File: config.mk
export PLATFORM = asap7
export DESIGN_NAME = moving_average_flat
export DESIGN_NICKNAME = d
export VERILOG_FILES = /design/src/rtl/moving_average_if.sv /design/src/rtl/moving_average.sv /design/src/flat_wrapper.sv
export SDC_FILE = /design/constraint.sdc
export NUM_CORES = 1
export LEC_CHECK = 0
export ABC_AREA = 1
export ABC_CLOCK_PERIOD_IN_PS = 540
export BUFFER_PORTS_ARGS = -buffer_cell BUFx3_ASAP7_75t_R
export CAP_MARGIN = 20
export CORE_MARGIN = 1.2
export CORE_UTILIZATION = 55
export CORNER = TC
export DETAILED_ROUTE_END_ITERATION = 12
export PLACE_DENSITY_LB_ADDON = 0.3
export SLEW_MARGIN = 20
export SYNTH_ARGS = -nofsm -noshare
export SYNTH_HDL_FRONTEND = slang
export SYNTH_SLANG_ARGS = --single-unit
File: constraint.sdc
# times in ps, capacitances in fF
create_clock -name clk -period 540 [get_ports clk]
set_input_delay 27 -clock clk [delete_from_list [all_inputs] [get_ports clk]]
set_output_delay 27 -clock clk [all_outputs]
set_load 5 [all_outputs]
File: src/rtl/moving_average_if.sv
// rtl/moving_average_if.sv - sample/result bundle between sensor front end and the boxcar filter
interface moving_average_if #(
  parameter int DATA_WIDTH = 11
);
  logic [DATA_WIDTH-1:0] data_input;
  logic [DATA_WIDTH-1:0] result_output;

  modport master (
    output data_input,
    input  result_output
  );

  modport slave (
    input  data_input,
    output result_output
  );
endinterface

File: src/rtl/moving_average.sv
// rtl/moving_average.sv - boxcar filter, registered truncated mean of the last 2^WINDOW_LOG2 samples
module moving_average #(
  parameter int DATA_WIDTH  = 11,
  parameter int WINDOW_LOG2 = 2
) (
  input  logic            clk,
  input  logic            reset,
  moving_average_if.slave bus
);
  localparam int N  = 1 << WINDOW_LOG2;
  localparam int SW = DATA_WIDTH + WINDOW_LOG2;

  logic [DATA_WIDTH-1:0]  hist_q [N];
  logic [WINDOW_LOG2-1:0] wr_ptr_q, wr_ptr_d;
  logic [SW-1:0]          sum_q, sum_d;
  logic [DATA_WIDTH-1:0]  result_q, result_d;
  logic [SW-1:0]          new_ext, old_ext;

  // The slot under wr_ptr holds the oldest sample; it leaves the window as the new one enters.
  always_comb begin
    new_ext  = {{WINDOW_LOG2{1'b0}}, bus.data_input};
    old_ext  = {{WINDOW_LOG2{1'b0}}, hist_q[wr_ptr_q]};
    sum_d    = sum_q + new_ext - old_ext;
    result_d = sum_d[SW-1:WINDOW_LOG2];
    wr_ptr_d = wr_ptr_q + WINDOW_LOG2'(1);
  end

  always_ff @(posedge clk or posedge reset) begin
    if (reset) begin
      for (int i = 0; i < N; i++) begin
        hist_q[i] <= '0;
      end
      wr_ptr_q <= '0;
      sum_q    <= '0;
      result_q <= '0;
    end else begin
      hist_q[wr_ptr_q] <= bus.data_input;
      wr_ptr_q         <= wr_ptr_d;
      sum_q            <= sum_d;
      result_q         <= result_d;
    end
  end

  assign bus.result_output = result_q;
endmodule

File: src/flat_wrapper.sv
// flat-port wrapper written by rule: the top's interface ports become plain ports
module moving_average_flat 
#(
  parameter int DATA_WIDTH  = 11,
  parameter int WINDOW_LOG2 = 2
)
  (clk, reset, bus_data_input, bus_result_output);
  moving_average_if #(.DATA_WIDTH(DATA_WIDTH)) bus_i ();
  input  logic clk;
  input  logic reset;
  input wire logic [$bits(bus_i.data_input)-1:0] bus_data_input;
  output wire logic [$bits(bus_i.result_output)-1:0] bus_result_output;
  assign bus_i.data_input = bus_data_input;
  assign bus_result_output = bus_i.result_output;
  moving_average #(.DATA_WIDTH(DATA_WIDTH), .WINDOW_LOG2(WINDOW_LOG2)) u_core (.clk(clk), .reset(reset), .bus(bus_i));
endmodule
==> Yosys cells after proc, flatten, opt, wreduce, memory -nomap -nowiden <==
Index checks and enable logic that the tools add are counted.
{ "word_totals": {"register_bits": 70, "inputBits": 13, "elab_cells": 20} }
{ "op_classes": {"n_addsub": 3, "order_cmp": 2, "n_mux": 6, "bitwise_logic": 1, "reduce_logical": 1} }
{ "op_table": {"columns": ["cell", "n"], "rows": [
  ["bitwise mux 44 bit", 1],
  ["2-to-1 mux 11 bit", 3],
  ["binary-select mux 11 bit (select 2 bit)", 1],
  ["demux 11 bit (select 2 bit)", 1],
  ["adder 13 x 11 -> 13 bit", 1],
  ["subtractor 13 x 11 -> 13 bit", 1],
  ["greater-or-equal comparator 3 bit, second input constant", 1],
  ["less-than comparator 3 x 1 -> 1 bit, second input constant", 1],
  ["NOT 2 -> 3 bit", 1],
  ["adder 2 x 1 -> 2 bit, second input constant", 1],
  ["logical AND 1 bit", 1]
]} }

==> Depth between registers and ports, before layout <==
Gate-level depths: netlist of run 1.
{ "logic_depth": {"word_depth": 6, "ltp_mapped": 16, "ltp_nobuf": 15} }

==> Worst setup path after synthesis of run 1 <==
No wires, ideal clock.
{ "synth_path": {"kind": "flip-flop to flip-flop", "from": "register u_core.wr_ptr_q[0]", "to": "register u_core.result_q[8] (netlist: u_core.bus.result_output[8])", "arrival_ps": 488.8, "required_time_ps": 521.2, "path_slack_ps": 32.4, "path_stages_with_launch": 16, "path_buffers": 1, "period_less_slack_ps": 507.6, "cell_sequence": "DFFASRHQNx1 > BUFx12f > INVx8 > NOR2x1 > INVx1 > OAI22x1 > AO221x1 > FAx1 > NAND2x1 > INVx1 > NOR2x1 > NAND2x1 > OR3x1 > AND3x1 > OA21x2 > XNOR2x2"} }
{ "synth_between": {"elab_chain_len": 5} }
{ "synth_rtl": {"columns": ["item", "line_no", "source"], "rows": [
  ["start, declared", "moving_average.sv:14", "logic [WINDOW_LOG2-1:0] wr_ptr_q, wr_ptr_d;"],
  ["start signal, assigned", "moving_average.sv:38", "wr_ptr_q <= wr_ptr_d;"],
  ["NOT 2 -> 3 bit (not written as such)", "moving_average.sv:22", "old_ext = {{WINDOW_LOG2{1'b0}}, hist_q[wr_ptr_q]};"],
  ["binary-select mux 11 bit (select 2 bit)", "moving_average.sv:22", null],
  ["2-to-1 mux 11 bit (not written as such) (2 in series)", "moving_average.sv:22", null],
  ["subtractor 13 x 11 -> 13 bit", "moving_average.sv:23", "sum_d = sum_q + new_ext - old_ext;"],
  ["net u_core.sum_d[10]", "moving_average.sv:15", "logic [SW-1:0] sum_q, sum_d;"],
  ["end signal, assigned", "moving_average.sv:40", "result_q <= result_d;"],
  ["end, declared", "moving_average.sv:16", "logic [DATA_WIDTH-1:0] result_q, result_d;"]
]} }
The timed path passes the listed nets, and every way through them passes these cells. The select of a mux whose other input is x is not followed.

==> Worst setup path after layout of run 1 <==
{ "layout_path": {"from": "register u_core.wr_ptr_q[0]", "to": "register u_core.result_q[6] (netlist: u_core.bus.result_output[6])"} }
Same word-level chain as after synthesis.

==> results.json, run 1 <==
{
  "crit_fanout": 24,
  "core_area_um2": 91.3,
  "drc": 0,
  "reg2reg_to": "u_core.bus.result_output[6]",
  "min_period_ps": 521,
  "ios": 24,
  "cts_root_buf": "BUFx2",
  "drt_iter0_drc": 78,
  "synth_area_um2": 52.2,
  "drive_above_1_share_pct": 25.1,
  "r2r_slack_ps": 19,
  "required_ps": 585,
  "grt_pass1_vias": 3247,
  "wl_m3_um": 485,
  "synth_top_area_cell": "DFFASRHQNx1",
  "drt_first_pass_iters": 4,
  "syn_inst": 378,
  "yosysMostFrequentCell": "INVx1",
  "clk_pin_slew_ps": 33,
  "setup_tns_ps": 0,
  "drv_cap": 0,
  "syn_avg_cell_area_um2": 0.138,
  "rr_worst_depth": 13,
  "worst_pin_slew_ps": 81.7,
  "wl_um": 921,
  "grt_max_degree": 33,
  "numClockSinks": 59,
  "ir_worst_vdd_uv": 4730,
  "dieHeight_um": 12.1,
  "hold_viol": 0,
  "period_share_pct": 96.5,
  "rows": 35,
  "dieArea_um2": 147,
  "ys_ff_latch": 59,
  "via_per_inst": 6.21,
  "yosys.area.top_type_share_pct": 42.9,
  "startpoint_type": "flip-flop",
  "endpoint_kind": "flip-flop",
  "status": "finished clean",
  "dp_hpwl_um": 679,
  "setup_viol": 0,
  "relSlewSlack_pct": 74.5,
  "grt.overflow.total": 0,
  "skew_ps": 6.56,
  "placedInstanceArea_um2": 57.9,
  "wl_per_cell_um": 1.65,
  "power_density_nw_per_um2": 10000,
  "slew_viol_final": 0,
  "antenna_cells": 0,
  "gp_congestion": 0.543,
  "yosysUniqueCellTypes": 30,
  "drtAntennaViolNets": 0,
  "cts_buffer_depth": 2,
  "m2Wirelength_um": 326,
  "vias": 3458,
  "chipWidth_um": 12.1,
  "synth.area.top_cells": "DFFASRHQNx1 43%, NOR2x1 9.4%, AO21x1 9.1%",
  "synth-warning-count": 1,
  "max_freq_ghz": 1.92,
  "synth_commonest_cells": "70 x INVx1, 59 x DFFASRHQNx1, 56 x NOR2x1",
  "start_util_pct": 57.1,
  "htreeDepth": 3,
  "synth_ff_type": "DFFASRHQNx1",
  "async_flop_share_pct": 100,
  "cts_tree": "done",
  "leakage_nw": 37.8,
  "hold_path_class": "in -> async",
  "fin_area_um2": 61.4,
  "rsz0062_at_grt": "false",
  "r2r-start": "u_core.wr_ptr_q[0]",
  "grt_first_pass_wirelength_um": 1550,
  "area_growth_pct": 17.8,
  "crit_type": "reg -> reg",
  "critical_path_arrival_ps": 566,
  "io_buffers": 23,
  "finish.net_count": 507,
  "clock_latency_ps": 64,
  "ys_seq_area_share_pct": 42.9,
  "grt_usage_pct": 7.95,
  "cts_inserted_buffers": 9,
  "dr_wl_m4_um": 84
}
[flip-flops by register name, indices dropped and copies added (netlist names)]
name,count
u_core.hist_q,44
u_core.bus.result_output,11
u_core.sum_q,2
u_core.wr_ptr_q,2
[cells in the final DEF, fill, tap and decap left out, types with 2 or more instances in the layout]
master        n
AND3x1        2
AND2x2       12
INVx2         5
BUFx2        37
AOI21x1      10
XOR2x2       14
OR3x1         2
OA21x2        4
AO21x1       54
NOR2x2        4
BUFx8         2
OAI22x1      10
FAx1         11
OAI21x1       6
NOR3x1        2
TIEHIx1      59
XNOR2x2       4
OR2x2         2
BUFx3        29
AO221x1      10
INVx1        67
NOR2x1       56
INVx3         3
DFFASRHQNx1  59
NAND2x1      12
AOI221x1      2
[per-stage QoR]
step                      setup slack, ps  power (mW)  utilization [%]  instances  hold slack, ps
after floorplan                      32.4       0.492                -        436            34.9
after detailed placement             7.15       0.533             63.4        513            46.5
after CTS                            1.63       0.615             66.7        551           0.216
final                                19.1       0.616             67.2        557            5.68
after global placement               15.5       0.528             62.7        511            55.3
after global routing                 1.60       0.638             67.2        557            3.78
[where the power goes]
part           internal [mW]  switching, mW  total (mW)
clock                 0.0321         0.0487      0.0808
combinational          0.179          0.196       0.375
sequential             0.139         0.0204       0.160
total                  0.351          0.265       0.616
[layout make-up]
type,instances,area (µm²)
clock buffers,11,1.01
clock inverters,4,0.306
fillers,483,29.9
inverters,73,3.37
multi-input cells,222,24.6
flip-flops and latches,59,22.4
well taps,70,2.04
tie cells,59,2.58
repair buffers,59,5.16
[what timing repair did]
item,in CTS,in global routing
hold buffers,23,5
hold endpoints to repair,59,19
setup endpoints to repair,1,5
gates resized for setup,1,2
pin swaps,0,1
setup buffers,0,1
[critical path: stages, from the launching register on]
cell and delay [ps]:
DFFASRHQNx1 91, BUFx3 42, NOR2x1 18, BUFx3 43, AO221x1 43, FAx1 69, NAND2x1 40, INVx1 16
NOR2x1 17, NAND2x1 14, OR3x1 28, AND3x1 24, OA21x2 27, XNOR2x2 28
[worst max-delay path by stage]
stage,startpoint,to,slack [ps],cells after the start
after floorplan,u_core.wr_ptr_q[0],u_core.bus.result_output[8],32,15
after global placement,u_core.wr_ptr_q[0],u_core.bus.result_output[8],16,12
after detailed placement,u_core.wr_ptr_q[0],u_core.bus.result_output[8],7,12
after CTS,u_core.wr_ptr_q[0],u_core.bus.result_output[6],2,14
after global routing,u_core.wr_ptr_q[0],u_core.bus.result_output[6],2,13
final,u_core.wr_ptr_q[0],u_core.bus.result_output[6],19,13
[layer usage]
layer	vias to the layer above	share of wire [%]	global-route usage, %
M7	-	0	0
M6	0	0	0
M5	0	2.5	2.43
M4	26	9.1	1.90
M3	197	53	16.9
M2	1927	35	17.5
M1	1308	-	-
[kinds of logic (layout without fill, tap and decap cells)]
logic type               after synthesis  count (layout)  share of synthesized area, %
flip-flops                            59              59                          42.9
other                                  1              59                        0.0839
AND/OR/NAND/NOR                       95              95                          16.8
XOR/XNOR                              19              19                          5.87
AO/OA/AOI/OAI                         96              96                          19.8
adder cells (fa/ha/maj)               12              12                          4.56
buffers and inverters                 96             147                          9.98
Power figures use the tool's default switching activity.
==> run 2: changes to the inputs <==
--- a/config.mk
+++ b/config.mk
@@ -9,8 +9,10 @@
 export ABC_CLOCK_PERIOD_IN_PS = 540
 export BUFFER_PORTS_ARGS = -buffer_cell BUFx3_ASAP7_75t_R
 export CAP_MARGIN = 20
+export CELL_PAD_IN_SITES_DETAIL_PLACEMENT = 0
+export CELL_PAD_IN_SITES_GLOBAL_PLACEMENT = 1
 export CORE_MARGIN = 1.2
-export CORE_UTILIZATION = 55
+export CORE_UTILIZATION = 50
 export CORNER = TC
 export DETAILED_ROUTE_END_ITERATION = 12
 export PLACE_DENSITY_LB_ADDON = 0.3
==> run 2 against run 1 <==
  * Critical path depth did not move
  * Count of clock-buffer cells in the layout rose by 1
  * Utilization fell by 6.6 points
  * Highest routed layer unchanged
  * First-iteration DRC count rose by 46%
  * Sequential share of layout area fell by 0.078 points
  * Cell area rose by 0.21%
  * Maximum frequency rose by 0.71%
==> results.json, run 2 (synthesis results as in run 1) <==
{
  "start_util_pct": 51.4,
  "leakage_nw": 37.8,
  "critical_path_arrival_ps": 563,
  "setup_viol": 0,
  "slew_viol_final": 0,
  "skew_ps": 6.61,
  "total_power_mw": 0.608,
  "gp_congestion": 0.532,
  "rows": 37,
  "largest-register": "u_core.hist_q",
  "cts_setup_buffers": 0,
  "status": "finished clean",
  "dieArea_um2": 159,
  "crit_type": "reg -> reg",
  "vias": 3429,
  "ir_worst_vdd_uv": 5240,
  "htreeDepth": 3,
  "final_cell_mix": "68 x INVx1, 59 x DFFASRHQNx1, 59 x TIEHIx1",
  "period_share_pct": 95.8,
  "grt.overflow.total": 0,
  "required_ps": 586,
  "drt_iter0_drc": 114,
  "via_per_inst": 6.09,
  "cts_inserted_buffers": 9,
  "drv_cap": 0,
  "hold_path_class": "in -> async",
  "grt_first_pass_wirelength_um": 1550,
  "wl_per_cell_um": 1.63,
  "largest_reg_flops": 44,
  "power_density_nw_per_um2": 9880,
  "relSlewSlack_pct": 60.2,
  "cts_buffer_depth": 2,
  "startpoint_type": "flip-flop",
  "core_area_um2": 101,
  "wl_um": 918,
  "combPwrFrac_pct": 60.8,
  "drive_above_1_share_pct": 25.2,
  "dieHeight_um": 12.6,
  "clock_latency_ps": 64,
  "ios": 24,
  "drc": 0,
  "hold_viol": 0,
  "antenna_cells": 0,
  "cts_tree": "done",
  "clk_pin_slew_ps": 34,
  "io_buffers": 23,
  "crit_fanout": 10,
  "rsz0062_at_grt": "false",
  "p_seq_share_pct": 26.1,
  "chipWidth_um": 12.6,
  "finish.net_count": 508,
  "grt_usage_pct": 7.43,
  "drt_first_pass_iters": 3,
  "p_int_mw": 0.347,
  "max_freq_ghz": 1.93,
  "setup_tns_ps": 0,
  "grt_max_degree": 34,
  "cts_root_buf": "BUFx2",
  "p_sw_mw": 0.262,
  "endpoint_kind": "flip-flop",
  "drtAntennaViolNets": 0,
  "final_common_cell": "INVx1",
  "min_period_ps": 517,
  "area_growth_pct": 18.0,
  "worst_pin_slew_ps": 127,
  "dp_hpwl_um": 659,
  "numClockSinks": 59,
  "grt_pass1_vias": 3240,
  "switching_share_pct": 43.0,
  "clock_power_share_pct": 13.0
}
[run 2: layout make-up]
| type | instances | area, µm² |
|---|---|---|
| fillers | 565 | 39.9 |
| inverters | 73 | 3.35 |
| tie cells | 59 | 2.58 |
| well taps | 74 | 2.16 |
| clock inverters | 4 | 0.306 |
| flip-flops and latches | 59 | 22.4 |
| clock buffers | 12 | 0.977 |
| multi-input cells | 222 | 24.6 |
| repair buffers | 60 | 5.22 |
[run 2: power groups by stage]
stage	registers, mW	logic [mW]	clock network, mW
final	0.159	0.370	0.0792
after global placement	0.163	0.365	0
after detailed placement	0.163	0.367	0
after global routing	0.161	0.387	0.0848
after floorplan	0.161	0.332	0
after CTS	0.160	0.373	0.0802
[run 2: what timing repair did]
item,CTS,global route
setup endpoints to repair,0,5
hold buffers,29,1
endpoints found under the hold margin,62,3
resized for setup,0,2
[run 2: metal layers]
metal | up-vias | global-route usage, % | wire length [µm]
M7 | - | 0 | 0
M6 | 0 | 0 | 0
M5 | 0 | 2.30 | 22
M4 | 27 | 2.21 | 68
M3 | 156 | 15.1 | 469
M2 | 1936 | 16.6 | 358
M1 | 1310 | - | -
[run 2: worst paths after layout]
check	start	end	slack [ps]	depth (start not counted)
worst min-delay path	reset	u_core.hist_q[41]	7	4
min in group clk	bus_data_input[9]	u_core.hist_q[9]	16	4
max in group asynchronous	reset	u_core.hist_q[27]	432	6
worst min register to register	u_core.hist_q[34]	u_core.hist_q[34]	75	2
worst max register to register	u_core.wr_ptr_q[0]	u_core.bus.result_output[6]	23	13
worst max-delay path	u_core.wr_ptr_q[0]	u_core.bus.result_output[6]	23	13
[run 2: critical path, cell delays in order, from the launching register on]
cell and delay [ps]:
DFFASRHQNx1 90, NOR2x1 27, INVx1 65, OAI22x1 22, AO221x1 38, FAx1 66, NAND2x1 38, INVx1 16
NOR2x1 17, NAND2x1 14, OR3x1 28, AND3x1 23, OA21x2 26, XNOR2x2 28
[run 2: stage by stage]
stage | hold slack [ps] | area [µm²] | std cells | worst slack, ps | utilization, %
detailed placement | 47.9 | 58.0 | 517 | 17.9 | 57.2
CTS | 0.340 | 61.4 | 562 | 11.2 | 60.6
global placement | 55.5 | 57.5 | 515 | 26.2 | 56.7
floorplan | 34.9 | 54.7 | 436 | 32.4 | -
finish | 6.91 | 61.6 | 563 | 22.8 | 60.7
global route | 4.09 | 61.6 | 563 | 1.66 | 60.7
